**config.mk**
```make
export PLATFORM = ihp-sg13g2
export DESIGN_NAME = instruction_fetch_unit
export DESIGN_NICKNAME = d
export VERILOG_FILES = /design/src/rtl/instruction_fetch_unit.sv
export SDC_FILE = /design/constraint.sdc
export NUM_CORES = 1
export LEC_CHECK = 0
export ABC_AREA = 1
export BUFFER_PORTS_ARGS = -buffer_cell sg13g2_buf_2
export CORE_MARGIN = 20
export CORE_UTILIZATION = 45
export CTS_CLUSTER_DIAMETER = 100
export CTS_CLUSTER_SIZE = 4
export DETAILED_ROUTE_END_ITERATION = 12
export PLACE_DENSITY = 0.85
export SLEW_MARGIN = 20
export SYNTH_ARGS = -nofsm -noshare
export SYNTH_HDL_FRONTEND = slang
export SYNTH_SLANG_ARGS = --single-unit
export TNS_END_PERCENT = 100
```
**constraint.sdc**
```tcl
create_clock -name clk -period 4.4 [get_ports clk]
set_clock_uncertainty 0.1 [all_clocks]
set_input_delay 0.88 -clock clk [delete_from_list [all_inputs] [get_ports clk]]
set_output_delay 0.88 -clock clk [all_outputs]
set_load 0.005 [all_outputs]
```
**src/rtl/instruction_fetch_unit.sv**
```systemverilog
// ---------------------------------------------------------------------------
// instruction_fetch_unit
//
// Front end of the single-issue MIPS core. It holds the PC and requests one
// instruction word at a time from instruction memory. It latches the returned
// word and presents it, with its OP field, to the control decoder and the
// datapath. When the datapath consumes the instruction, the unit resolves
// BEQ/BNE and moves the PC either to the next word or to the branch target.
//
// Ports
//   clk           in   system clock, rising edge
//   reset         in   asynchronous, active-low reset
//   InstrValid    in   memory returns InstrData this cycle
//   InstrData     in   instruction word from memory
//   Consume       in   datapath accepts the presented instruction
//   BranchEQ      in   current instruction is BEQ
//   BranchNE      in   current instruction is BNE
//   Zero          in   ALU zero flag for the current instruction
//   BranchOffset  in   sign-extended 16-bit immediate
//   InstrReq      out  read request to instruction memory
//   InstrAddr     out  word address of the request (= PC)
//   Instruction   out  latched instruction
//   OP            out  Instruction[31:26]
//   InstrReady    out  Instruction/OP valid, awaiting Consume
//   PC            out  address of the presented instruction
//   PC_4          out  PC + 4
//   RetireCount   out  number of consumed instructions, wraps
// ---------------------------------------------------------------------------
module instruction_fetch_unit #(
    parameter int unsigned           DATA_WIDTH = 32,
    parameter logic [DATA_WIDTH-1:0] PC_RESET   = 32'h0040_0000
) (
    input  logic                  clk,
    input  logic                  reset,
    input  logic                  InstrValid,
    input  logic [DATA_WIDTH-1:0] InstrData,
    input  logic                  Consume,
    input  logic                  BranchEQ,
    input  logic                  BranchNE,
    input  logic                  Zero,
    input  logic [DATA_WIDTH-1:0] BranchOffset,
    output logic                  InstrReq,
    output logic [DATA_WIDTH-1:0] InstrAddr,
    output logic [DATA_WIDTH-1:0] Instruction,
    output logic [5:0]            OP,
    output logic                  InstrReady,
    output logic [DATA_WIDTH-1:0] PC,
    output logic [DATA_WIDTH-1:0] PC_4,
    output logic [31:0]           RetireCount
);

    typedef enum logic [0:0] {
        FETCH = 1'b0,
        ISSUE = 1'b1
    } fetchState_e;

    // Word alignment is applied to every PC load, including the reset value.
    localparam logic [DATA_WIDTH-1:0] PC_RESET_ALIGNED = {PC_RESET[DATA_WIDTH-1:2], 2'b00};

    fetchState_e           stateReg;
    fetchState_e           stateNext;
    logic [DATA_WIDTH-1:0] pcReg;
    logic [DATA_WIDTH-1:0] pcNext;
    logic [DATA_WIDTH-1:0] instrReg;
    logic [DATA_WIDTH-1:0] instrNext;
    logic [31:0]           retireReg;
    logic [31:0]           retireNext;

    logic [DATA_WIDTH-1:0] pcPlus4;
    logic [DATA_WIDTH-1:0] branchTarget;
    logic [DATA_WIDTH-1:0] pcTarget;
    logic                  branchTaken;

    // Sequential-PC and branch-target arithmetic; all sums wrap modulo
    // 2^DATA_WIDTH. The offset is a word offset, hence the shift by two.
    assign pcPlus4      = pcReg + DATA_WIDTH'(4);
    assign branchTarget = pcPlus4 + {BranchOffset[DATA_WIDTH-3:0], 2'b00};

    // BranchEQ and BranchNE are mutually exclusive from the decoder; if both
    // are ever set the formula simply yields "taken".
    assign branchTaken  = (BranchEQ & Zero) | (BranchNE & ~Zero);
    assign pcTarget     = branchTaken ? branchTarget : pcPlus4;

    // ------------------------------------------------------------------
    // State register
    // ------------------------------------------------------------------
    always_ff @(posedge clk or negedge reset) begin
        if (!reset) begin
            stateReg  <= FETCH;
            pcReg     <= PC_RESET_ALIGNED;
            instrReg  <= '0;
            retireReg <= '0;
        end else begin
            stateReg  <= stateNext;
            pcReg     <= pcNext;
            instrReg  <= instrNext;
            retireReg <= retireNext;
        end
    end

    // ------------------------------------------------------------------
    // Next-state logic
    // ------------------------------------------------------------------
    always_comb begin
        stateNext  = stateReg;
        pcNext     = pcReg;
        instrNext  = instrReg;
        retireNext = retireReg;

        unique case (stateReg)
            FETCH: begin
                // Consume is meaningless here: nothing is being presented.
                if (InstrValid) begin
                    instrNext = InstrData;
                    stateNext = ISSUE;
                end
            end
            ISSUE: begin
                // InstrValid is ignored here so a late or spurious memory
                // response cannot overwrite the presented instruction.
                if (Consume) begin
                    pcNext     = {pcTarget[DATA_WIDTH-1:2], 2'b00};
                    retireNext = retireReg + 32'd1;
                    stateNext  = FETCH;
                end
            end
            default: begin
                stateNext = FETCH;
            end
        endcase
    end

    // ------------------------------------------------------------------
    // Outputs
    // ------------------------------------------------------------------
    // The request is gated with reset directly so that an in-flight fetch is
    // abandoned the moment reset asserts, not at the next clock edge.
    assign InstrReq    = reset & (stateReg == FETCH);
    assign InstrReady  = (stateReg == ISSUE);
    assign InstrAddr   = pcReg;
    assign PC          = pcReg;
    assign PC_4        = pcPlus4;
    assign Instruction = instrReg;
    assign OP          = instrReg[DATA_WIDTH-1 -: 6];
    assign RetireCount = retireReg;

endmodule

```
# ---- Word level (Yosys, flattened, before mapping)
# Index checks and enable logic that the tools add are counted.
dict set report totals {
  out_inout_bits 168
  inputBits 71
  reg_bits 95
}
dict set report classes {
  n_reduce_logical 2
  add_sub_neg 3
  bitwise 6
  n_mux 4
}
# op n
set ops {}
lappend ops {{$add A32 B1 Y32 const B} 1}
lappend ops {{$add A32 B3 Y32 const B} 1}
lappend ops {{$add A32 B32 Y32} 1}
lappend ops {{$mux W32} 1}
lappend ops {{$reduce_and A2 Y1} 2}
lappend ops {{$and A1 B1 Y1} 3}
lappend ops {{$mux W1} 2}
lappend ops {{$not A1 Y1} 2}
lappend ops {{$pmux W1 S2} 1}
lappend ops {{$or A1 B1 Y1} 1}

# ---- Longest topological paths before layout
# Gate-level depths: netlist (run 1).
dict set report logic_depth {
  depth_word 4
  ltp_mapped 40
}

# ---- Least setup slack after synthesis (run 1)
# Ideal clock, no wire load.
dict set report synth_path {
  kind {register to output}
  startpoint {register pcReg[2] (netlist: InstrAddr[2])}
  endpoint {output PC_4[30]}
  t_arrival_ps 2416
  t_required_ps 3420
  stages_incl_launch_ff 25
  slack_ps 1004
  cell_sequence {dfrbpq_1 buf_8 nand3_1 nor2_2 nand3_1 nor2_2 nand2_2 nor2_2 nand2_2 nor2_2 inv_2 nor2_2 inv_2 nor3_2 nand2_2 nor3_2 nand3_1 nor2_2 nand3_1 nor2_2 inv_2 nor4_2 nand4_1 and2_1 buf_2}
}
dict set report synth_via {
  elab_chain_cells 1
}
# element line_no
set synth_lines {}
lappend synth_lines {{start, declared} 62} ;# logic [DATA_WIDTH-1:0] pcReg;
lappend synth_lines {{start signal, assigned} 95} ;# pcReg <= pcNext;
lappend synth_lines {{$add A32 B3 Y32} 76} ;# assign pcPlus4 = pcReg + DATA_WIDTH'(4);
lappend synth_lines {{end, declared} 48} ;# output logic [DATA_WIDTH-1:0] PC_4,
# No other way between the ends.

# ---- Worst setup path after layout (run 1)
dict set report layout_path {
  startpoint {register pcReg[2] (netlist: InstrAddr[2])}
  endpoint {output PC_4[31]}
}
# The elaborated chain is that of the path after synthesis.

==> results of run 1 <==
[how the worst max path moves through the flow]
stage,start,end,slack (ns)
after floorplan,InstrAddr[2],PC_4[30],1.00
after global placement,InstrAddr[2],PC_4[31],0.45
after detailed placement,InstrAddr[2],PC_4[31],0.38
after CTS,InstrAddr[2],PC_4[31],0.05
after global routing,InstrAddr[4],PC_4[31],-0.07
final,InstrAddr[2],PC_4[31],0.24
[report_power, final]
part | internal [mW] | switching, mW | total, mW
clock | 0.544 | 0.250 | 0.795
combinational | 0.610 | 0.718 | 1.33
sequential | 1.45 | 0.121 | 1.57
total | 2.60 | 1.09 | 3.69
[cells by family (layout without fill, tap and decap cells)]
group	Yosys count	count (layout)	share of synthesized area
XOR/XNOR	54	54	0.0726
AND/OR/NAND/NOR	296	296	0.232
other	1	6	0.000672
buffers and inverters	186	449	0.107
multiplexers	32	32	0.0537
AO/OA/AOI/OAI	122	122	0.103
flip-flops	95	95	0.431
[metal layers]
| layer | part of all wire | wire, um | vias up | track usage |
|---|---|---|---|---|
| Metal5 | 0 | 0 | - | 0 |
| Metal4 | 0.027 | 671 | 0 | 0.00268 |
| Metal2 | 0.53 | 13300 | 2484 | 0.207 |
| Metal3 | 0.45 | 11200 | 90 | 0.135 |
| Metal1 | - | - | 3029 | - |
[registers in the layout, summed over array words and instances, names as in the netlist]
name / count
RetireCount: 32
InstrAddr: 30
InstrReady: 1
Instruction: 32
[synth_stat cells, drive strengths merged]
cell type    n  area share
a21o         2      0.0024
a21oi       59       0.050
a22oi        2      0.0020
and2         2      0.0017
and3         1      0.0012
buf         61       0.043
dfrbpq      95        0.43
inv        125       0.064
mux2        32       0.054
nand2       97       0.070
nand2b      13       0.011
nand3       37       0.031
nand3b       1      0.0012
nand4        4      0.0040
nor2        95       0.068
nor2b       34       0.029
nor3         7      0.0086
nor4         4      0.0050
o21ai       59       0.050
or2          1     0.00084
tielo        1     0.00067
xnor2       40       0.054
xor2        14       0.019
[placed cells by master, fill, tap and decap left out]
cell / synthesis / final
xnor2_1: 40 / 40
nor4_1: 3 / 2
inv_1: 117 / 118
nand3b_1: 1 / 1
nor2_2: 13 / 13
buf_2: 2 / 230
a21o_1: 2 / 2
and2_1: 2 / 2
nor3_1: 3 / 3
dfrbpq_2: 0 / 3
buf_1: 58 / 76
nor4_2: 1 / 2
nor3_2: 4 / 4
tielo: 1 / 6
and3_1: 1 / 1
or2_1: 1 / 1
nand3_1: 37 / 37
nor2_1: 82 / 82
o21ai_1: 59 / 59
nand2_1: 83 / 83
a22oi_1: 2 / 2
nand2b_1: 12 / 12
nand4_1: 4 / 4
xor2_1: 14 / 14
a21oi_1: 59 / 59
nor2b_1: 34 / 34
nand2_2: 14 / 14
mux2_1: 32 / 32
buf_16: 0 / 16
nand2b_2: 1 / 1
inv_2: 8 / 8
buf_8: 1 / 1
dfrbpq_1: 95 / 92
[area by class of cell]
class,instances,area (um2),area share
clock buffers,17,749,0.0544
clock inverters,1,5.44,0.000395
inverters,125,695,0.0504
multi-input cells,504,5000,0.362
flip-flops and latches,95,4660,0.338
tie cells,6,43.5,0.00316
repair buffers,306,2640,0.191
[what timing repair did]
action / 4_1_cts / 5_1_grt
setup buffers: 0 / 41
endpoints found under the setup margin: 0 / 5
gates resized for setup: 0 / 4
==> metrics.md, run 1 <==
| Metric | Value |
|---|---|
| Fill cells | `1255` |
| GRT overflow | `0` |
| Worst Setup Path Type | `flip-flop to output port` |
| Worst Hold Launch | `RetireCount[31]` |
| Critical path's top delay family | `simple AND/OR/NAND/NOR gates` |
| Vias per cell | `5.32` |
| Core area | `0.0234 mm2` |
| Global-route wire length before repair | `37200 um` |
| Count of cell types in the netlist | `31` |
| Height of the chip | `195 um` |
| Setup Viol. Count Final | `0` |
| Max-fanout violation count | `1` |
| Hold_ws | `0.179 ns` |
| Routed WL | `25200 um` |
| Hold WC Path Type | `flip-flop to flip-flop` |
| VDD IR max | `2.33 mV` |
| Critical path startpoint category | `flip-flop` |
| Power Density | `268 mW/mm2` |
| Crit. End Element | `output port` |
| Remaining antenna violation count | `0` |
| Fmax | `240 MHz` |
| Violated checks | `max-fanout violations` |
| Leak | `692 nW` |
| CP peak stage delay | `0.19 ns` |
| Tmin final | `4.16 ns` |
| Clk buf depth | `2` |
| Avg Synthesized Cell Area | `13.7 um2` |
| DRT iter0 DRCs | `291` |
| Vias | `5603` |
| Skew-Pair Late Insertion Delay | `0.29 ns` |
| Overall power | `3.69 mW` |
| Ant diodes | `0` |
| FF-to-FF Start | `InstrAddr[2]` |
| Post-CTS Hold Buffers | `0` |
| Max cap viols | `0` |
| Vias in the first global route | `5509` |
| TNS Setup | `0 ns` |
| Mapped Cells | `786` |
| # Taps | `0` |
| Hold EP | `RetireCount[31]` |
| PortBufs | `230` |
| Synth-to-layout area growth | `27.6%` |
| Initial Util | `0.462` |
| Reg-to-Reg End | `InstrAddr[31]` |
| Yosys warnings | `1` |
| Layout cell share with drive strength beyond 1 | `0.277` |
| Placement Rows | `40` |
| Clock tree from TritonCTS | `built` |
| Clock transition at path regs | `0.03 ns` |
| Cell area after synthesis | `0.0108 mm2` |
| Cells along the critical path | `nand3_1 > nor2_2 > nand3_1 > nor2_2 > nand2_2 > nor2_2 > nand2_2 > nor2_2 > inv_2 > nor2_2 > inv_2 > nor3_2 > nand2_2 > nor3_2 > nand3_1 > nor2_2 > nand3_1 > nor2_2 > inv_2 > nor4_2 > nand4_1 > xor2_1 > inv_1 > buf_2` |
| Finished Cell Area | `0.0138 mm2` |
| Slowest-stage cell, CP | `dfrbpq_2` |
| Max FO, Critical Path | `4` |
| Die Wd | `195 um` |
| Pins Over Slew Limit | `0` |
| Dpl ws | `0.384 ns` |
| CP Depth | `24` |
| Number of buffers created by CTS | `17` |
| Period utilization | `0.946` |
| Placed Area | `0.0127 mm2` |
| Initial antenna violation count | `0` |
| Util after Layout | `0.590` |
| Crit path DAT | `3.18 ns` |
| DRC Markers | `0` |
| Drt pass-1 iters | `4` |
| CTS sink cnt | `95` |
| Worst Tran Pin Value | `0.265 ns` |
| Rel. slew slack | `0.894` |
| Net count, final | `1126` |
| CTS H-tree depth | `4` |
| R2R setup slack | `0.45 ns` |
| CP required | `3.42 ns` |
| Cells after DPL | `995` |
| Final hold vios | `0` |
| Final worst slack | `0.240 ns` |
| Placed wire-length estimate | `20500 um` |
| Hold path depth | `1` |
| Outcome | `finished with violations` |
| Cells on worst reg2reg path | `44` |
| Routed length per instance | `23.9 um` |
| Seq/Total Area, Yosys | `0.431` |
| Flops & latches, synth | `95` |
| Critical path buffers and inverters | `5` |
| Clk root buf | `buf_8` |
| Die area | `0.0380 mm2` |
| GPL Wtd Cong | `0.617` |
| Non-Filler Instances | `1054` |
| GRT Util Overall | `0.0841` |
| Largest net degree at the start of global routing | `17` |
| Crit-path most repeated cell | `nor2_2` |
| I/O Pins | `239` |
No activity file was read; power rests on OpenSTA's default activity.
==> run 2: changes to the inputs <==
--- a/config.mk
+++ b/config.mk
@@ -12,6 +12,7 @@
 export CTS_CLUSTER_DIAMETER = 100
 export CTS_CLUSTER_SIZE = 4
 export DETAILED_ROUTE_END_ITERATION = 12
+export MAX_ROUTING_LAYER = Metal4
 export PLACE_DENSITY = 0.85
 export SLEW_MARGIN = 20
 export SYNTH_ARGS = -nofsm -noshare
==> metrics.md, run 2 (synthesis gave the netlist of run 1 again) <==
| Metric | Value |
|---|---|
| Height of the chip | `195 um (unchanged)` |
| Placement Rows | `40 (unchanged)` |
| Reg-to-Reg End | `InstrAddr[31] (unchanged)` |
| Dpl ws | `0.384 ns (unchanged)` |
| Critical path startpoint category | `flip-flop (unchanged)` |
| GPL Wtd Cong | `0.776 (was 0.617)` |
| PortBufs | `230 (unchanged)` |
| Leak | `692 nW (unchanged)` |
| Die area | `0.0380 mm2 (unchanged)` |
| Setup Viol. Count Final | `0 (unchanged)` |
| FF-to-FF Start | `InstrAddr[2] (unchanged)` |
| Worst Hold Launch | `RetireCount[31] (unchanged)` |
| Non-Filler Instances | `1054 (unchanged)` |
| Core area | `0.0234 mm2 (unchanged)` |
| Vias | `5646 (was 5603)` |
| Violated checks | `max-fanout violations (unchanged)` |
| Clk buf depth | `2 (unchanged)` |
| Ant diodes | `0 (unchanged)` |
| GRT overflow | `0 (unchanged)` |
| Clk root buf | `buf_8 (unchanged)` |
| Tmin final | `4.16 ns (about the same)` |
| Clock share of power | `0.215 (about the same)` |
| Cells after DPL | `995 (unchanged)` |
| P_int | `2.60 mW (about the same)` |
| Pins Over Slew Limit | `0 (unchanged)` |
| VDD IR max | `2.33 mV (about the same)` |
| Net Switching | `1.09 mW (about the same)` |
| Final hold vios | `0 (unchanged)` |
| Initial Util | `0.462 (unchanged)` |
| Placed wire-length estimate | `20500 um (unchanged)` |
| Largest net degree at the start of global routing | `17 (unchanged)` |
| Crit. End Element | `output port (unchanged)` |
| Outcome | `finished with violations (unchanged)` |
| Power Density | `268 mW/mm2 (about the same)` |
| Max FO, Critical Path | `4 (unchanged)` |
| Skew-Pair Late Insertion Delay | `0.29 ns (about the same)` |
| Max cap viols | `0 (unchanged)` |
| Global-route wire length before repair | `37200 um (about the same)` |
| Synth-to-layout area growth | `27.6% (unchanged)` |
| Max-fanout violation count | `1 (unchanged)` |
| Routed WL | `25200 um (about the same)` |
| Clock transition at path regs | `0.03 ns (about the same)` |
| Most frequent cells in the layout | `buf_2 (230), inv_1 (118), dfrbpq_1 (92) (unchanged)` |
| GRT Util Overall | `0.117 (was 0.0841)` |
| Sw Ratio | `0.295 (about the same)` |
| Period utilization | `0.946 (about the same)` |
| Remaining antenna violation count | `0 (unchanged)` |
| Crit path DAT | `3.18 ns (about the same)` |
| Hold path depth | `1 (unchanged)` |
| Drt pass-1 iters | `4 (unchanged)` |
| Fmax | `240 MHz (about the same)` |
| Hold WC Path Type | `flip-flop to flip-flop (unchanged)` |
| Final worst slack | `0.236 ns (was 0.240 ns)` |
| I/O Pins | `239 (unchanged)` |
| Vias per cell | `5.36 (was 5.32)` |
| TNS Setup | `0 ns (unchanged)` |
| DRC Markers | `0 (unchanged)` |
| Routed length per instance | `23.9 um (about the same)` |
| Flop pwr share | `0.425 (about the same)` |
| R2R setup slack | `0.46 ns (was 0.45 ns)` |
| Proportion of power drawn by combinational gates | `0.360 (about the same)` |
| # Taps | `0 (unchanged)` |
| CP required | `3.42 ns (about the same)` |
| Die Wd | `195 um (unchanged)` |
| Layout cell share with drive strength beyond 1 | `0.277 (unchanged)` |
| Worst Tran Pin Value | `0.255 ns (was 0.265 ns)` |
| Number of buffers created by CTS | `17 (unchanged)` |
| Clock tree from TritonCTS | `built (unchanged)` |
| Net count, final | `1126 (unchanged)` |
| Initial antenna violation count | `0 (unchanged)` |
| DRT iter0 DRCs | `264 (was 291)` |
| Cells on worst reg2reg path | `44 (unchanged)` |
| Hold EP | `RetireCount[31] (unchanged)` |
| Post-CTS Hold Buffers | `0 (unchanged)` |
| Rel. slew slack | `0.898 (was 0.894)` |
| CTS sink cnt | `95 (unchanged)` |
| Most common cell after layout, fill and taps aside | `buf_2 (unchanged)` |
| Worst Setup Path Type | `flip-flop to output port (unchanged)` |
| Vias in the first global route | `5538 (was 5509)` |
| CTS H-tree depth | `4 (unchanged)` |
==> run 2: cell counts in the layout (fill, tap and decap cells not counted) <==
No cell type changed its count.
==> run 2: layer usage <==
layer   GRT usage  wire length [um]  vias to the layer above
Metal1          -                 -                     3029
Metal2      0.206             13200                     2511
Metal3      0.136             11200                      106
Metal4    0.00268               741                        0
Metal5          -                 0                        -
==> run 2: worst max-delay path by stage <==
| stage | to | slack, ns | depth (start not counted) | startpoint |
|---|---|---|---|---|
| 3_3_place_gp | PC_4[31] | 0.45 | 24 | InstrAddr[2] |
| 6_report | PC_4[31] | 0.24 | 24 | InstrAddr[2] |
| 3_5_place_dp | PC_4[31] | 0.38 | 24 | InstrAddr[2] |
| 5_1_grt | PC_4[31] | -0.06 | 24 | InstrAddr[4] |
| 2_1_floorplan | PC_4[30] | 1.00 | 24 | InstrAddr[2] |
| 4_1_cts | PC_4[31] | 0.05 | 24 | InstrAddr[2] |
==> run 2: final cells by class <==
| cell class | count | area (um2) |
|---|---|---|
| fillers | 1255 | 9580 |
| inverters | 125 | 695 |
| repair buffers | 306 | 2640 |
| clock inverters | 1 | 5.44 |
| tie cells | 6 | 43.5 |
| multi-input cells | 504 | 5000 |
| clock buffers | 17 | 749 |
| flip-flops and latches | 95 | 4660 |
==> run 2: worst max-delay path: stages, from the launching register on <==
cell and delay (ns):
dfrbpq_2 0.19, nand3_1 0.16, nor2_2 0.10, nand3_1 0.15
nor2_2 0.12, nand2_2 0.08, nor2_2 0.08, nand2_2 0.06
nor2_2 0.09, inv_2 0.04, nor2_2 0.07, inv_2 0.04
nor3_2 0.16, nand2_2 0.11, nor3_2 0.16, nand3_1 0.17
nor2_2 0.12, nand3_1 0.17, nor2_2 0.11, inv_2 0.05
nor4_2 0.18, nand4_1 0.19, xor2_1 0.15, inv_1 0.06
buf_2 0.08
==> run 2: power by group through the flow <==
stage | Sequential (mW) | Clock [mW] | Combinational [mW]
floorplan | 1.55 | 0 | 0.813
global placement | 1.58 | 0 | 1.28
detailed placement | 1.59 | 0 | 1.31
CTS | 1.58 | 0.806 | 1.32
global route | 1.59 | 0.836 | 1.48
finish | 1.57 | 0.794 | 1.33
==> run 2: repair_timing <==
| item | CTS | global route |
|---|---|---|
| endpoints found under the setup margin | 0 | 5 |
| setup buffers | 0 | 41 |
| gates resized for setup | 0 | 4 |
==> run 2: metrics by stage <==
step | hold WS, ns | cell area (um2) | util | power, mW
after floorplan | 0.168 | 10800 | - | 2.37
after global placement | 0.170 | 12700 | 0.544 | 2.86
after detailed placement | 0.172 | 12700 | 0.544 | 2.90
after CTS | 0.180 | 13500 | 0.576 | 3.70
after global routing | 0.194 | 13800 | 0.590 | 3.91
final | 0.179 | 13800 | 0.590 | 3.69
==> run 3: changes to the inputs <==
--- a/config.mk
+++ b/config.mk
@@ -9,6 +9,7 @@
 export BUFFER_PORTS_ARGS = -buffer_cell sg13g2_buf_2
 export CORE_MARGIN = 20
 export CORE_UTILIZATION = 45
+export CTS_BUF_LIST = sg13g2_buf_4 sg13g2_buf_8
 export CTS_CLUSTER_DIAMETER = 100
 export CTS_CLUSTER_SIZE = 4
 export DETAILED_ROUTE_END_ITERATION = 12
==> metrics.md, run 3 (synthesis gave the netlist of run 1 again) <==
| Metric | Value |
|---|---|
| Most common cell after layout, fill and taps aside | `buf_2 (unchanged)` |
| Outcome | `finished with violations (unchanged)` |
| Skew-Pair Late Insertion Delay | `0.23 ns (was 0.29 ns)` |
| VDD IR max | `3.11 mV (was 2.33 mV)` |
| Global-route wire length before repair | `37300 um (was 37200 um)` |
| Critical path startpoint category | `flip-flop (unchanged)` |
| Number of buffers created by CTS | `17 (unchanged)` |
| Metal4 GRT Util | `0 (was 0.00268)` |
| DRT iter0 DRCs | `298 (was 264)` |
| Overall power | `3.37 mW (was 3.69 mW)` |
| Period utilization | `0.932 (was 0.946)` |
| Pins Over Slew Limit | `0 (unchanged)` |
| Max cap viols | `0 (unchanged)` |
| Worst Setup Path Type | `flip-flop to output port (unchanged)` |
| Clock tree from TritonCTS | `built (unchanged)` |
| Die Wd | `195 um (unchanged)` |
| Hold_ws | `0.180 ns (was 0.179 ns)` |
| Power Density | `252 mW/mm2 (was 268 mW/mm2)` |
| Hold WC Path Type | `flip-flop to flip-flop (unchanged)` |
| Tmin final | `4.10 ns (was 4.16 ns)` |
| Clock transition at path regs | `0.03 ns (about the same)` |
| # Taps | `0 (unchanged)` |
| Post-CTS Hold Buffers | `0 (unchanged)` |
| PortBufs | `230 (unchanged)` |
| Net count, final | `1117 (was 1126)` |
| Crit. End Element | `output port (unchanged)` |
| Vias | `5544 (was 5646)` |
| Drt pass-1 iters | `4 (unchanged)` |
| Leak | `706 nW (was 692 nW)` |
| Ant diodes | `0 (unchanged)` |
| Most Used Layer, Global Route | `Metal2 (unchanged)` |
| Util after Layout | `0.572 (was 0.590)` |
| Violated checks | `max-fanout violations (unchanged)` |
| Placement Rows | `40 (unchanged)` |
| Grt Metal2 use | `0.206 (about the same)` |
| Height of the chip | `195 um (unchanged)` |
| Remaining antenna violation count | `0 (unchanged)` |
| GRT overflow | `0 (unchanged)` |
| Metal3 Usage GRT | `0.138 (was 0.136)` |
| Core area | `0.0234 mm2 (unchanged)` |
| Crit path DAT | `3.12 ns (was 3.18 ns)` |
| Initial antenna violation count | `0 (unchanged)` |
| Placed wire-length estimate | `20500 um (unchanged)` |
| Max-fanout violation count | `1 (unchanged)` |
| CTS sink cnt | `95 (unchanged)` |
| Layout cell share with drive strength beyond 1 | `0.278 (was 0.277)` |
| Routed WL | `24800 um (was 25200 um)` |
| GPL Wtd Cong | `0.776 (unchanged)` |
| Final hold vios | `0 (unchanged)` |
| Die area | `0.0380 mm2 (unchanged)` |
| Fmax | `244 MHz (was 240 MHz)` |
| Max FO, Critical Path | `6 (was 4)` |
| Setup Viol. Count Final | `0 (unchanged)` |
| Fill cells | `1285 (was 1255)` |
| Largest net degree at the start of global routing | `17 (unchanged)` |
| Clk root buf | `buf_8 (unchanged)` |
| GRT Util Overall | `0.117 (about the same)` |
| CP required | `3.42 ns (about the same)` |
| Rel. slew slack | `0.898 (about the same)` |
| Vias in the first global route | `5530 (was 5538)` |
| Initial Util | `0.462 (unchanged)` |
| CTS H-tree depth | `4 (unchanged)` |
| Most frequent cells in the layout | `buf_2 (230), inv_1 (118), dfrbpq_1 (93) (was buf_2 (230), inv_1 (118), dfrbpq_1 (92))` |
| DRC Markers | `0 (unchanged)` |
| Clk buf depth | `2 (unchanged)` |
| Worst Tran Pin Value | `0.257 ns (was 0.255 ns)` |
| TNS Setup | `0 ns (unchanged)` |
| Synth-to-layout area growth | `23.8% (was 27.6%)` |
| I/O Pins | `239 (unchanged)` |
| Vias per cell | `5.31 (was 5.36)` |
| Routed length per instance | `23.7 um (was 23.9 um)` |
==> run 3: changes by cell type in the layout (fill, tap and decap cells not counted) <==
| cell | change |
|---|---|
| buf_16 | -16 |
| buf_1 | -9 |
| dfrbpq_2 | -1 |
| buf_8 | +16 |
| dfrbpq_1 | +1 |
==> run 3: layer usage <==
layer | routed length, um | part of all wire | vias up
Metal5 | 0 | 0 | -
Metal4 | 501 | 0.020 | 0
Metal3 | 11200 | 0.45 | 84
Metal2 | 13100 | 0.53 | 2448
Metal1 | - | - | 3012
==> run 3: final timing paths <==
path                                 start         endpoint  slack, ns  cells past startpoint
setup / recovery              InstrAddr[3]         PC_4[31]       0.30                     24
hold / removal             RetireCount[31]  RetireCount[31]       0.18                      1
setup reg to reg              InstrAddr[3]    InstrAddr[31]       0.46                     46
hold reg to reg            RetireCount[31]  RetireCount[31]       0.18                      1
max in group asynchronous            reset    InstrAddr[17]       2.31                      5
min in group asynchronous            reset  Instruction[26]       0.80                      1
==> run 3: critical path, cell delays in order (launching register included) <==
cell and delay (ns):
dfrbpq_2 0.22, nand3_1 0.15, nor2_2 0.10, nand3_1 0.15, nor2_2 0.12, nand2_2 0.08, nor2_2 0.08, nand2_2 0.07
nor2_2 0.08, inv_2 0.04, nor2_2 0.07, inv_2 0.04, nor3_2 0.15, nand2_2 0.12, nor3_2 0.14, nand3_1 0.15
nor2_2 0.12, nand3_1 0.17, nor2_2 0.11, inv_2 0.05, nor4_2 0.19, nand4_1 0.20, xor2_1 0.15, inv_1 0.06
buf_2 0.08
==> run 3: where the power goes <==
group	total, mW	switching (mW)	internal, mW
combinational	1.32	0.713	0.605
clock	0.484	0.202	0.282
sequential	1.57	0.124	1.45
total	3.37	1.04	2.33
==> run 3: layout make-up <==
type	count	area, um2	share of cell area
Inverter	125	695	0.0520
Multi-Input combinational cell	504	5000	0.374
Clock buffer	17	401	0.0300
Sequential cell	95	4660	0.348
Tie cell	6	43.5	0.00326
Timing Repair Buffer	297	2570	0.192
Clock inverter	1	5.44	0.000407
==> run 3: per-stage QoR <==
step | std cells | area [um2] | setup slack (ns)
floorplan | 791 | 10800 | 1.00
global placement | 995 | 12700 | 0.450
detailed placement | 995 | 12700 | 0.384
CTS | 1013 | 13100 | 0.117
global route | 1045 | 13400 | -0.0397
finish | 1045 | 13400 | 0.298
==> run 3: repair_timing <==
action	in CTS	in global routing
endpoints found under the setup margin	0	4
resized for setup	0	3
setup buffers	0	32
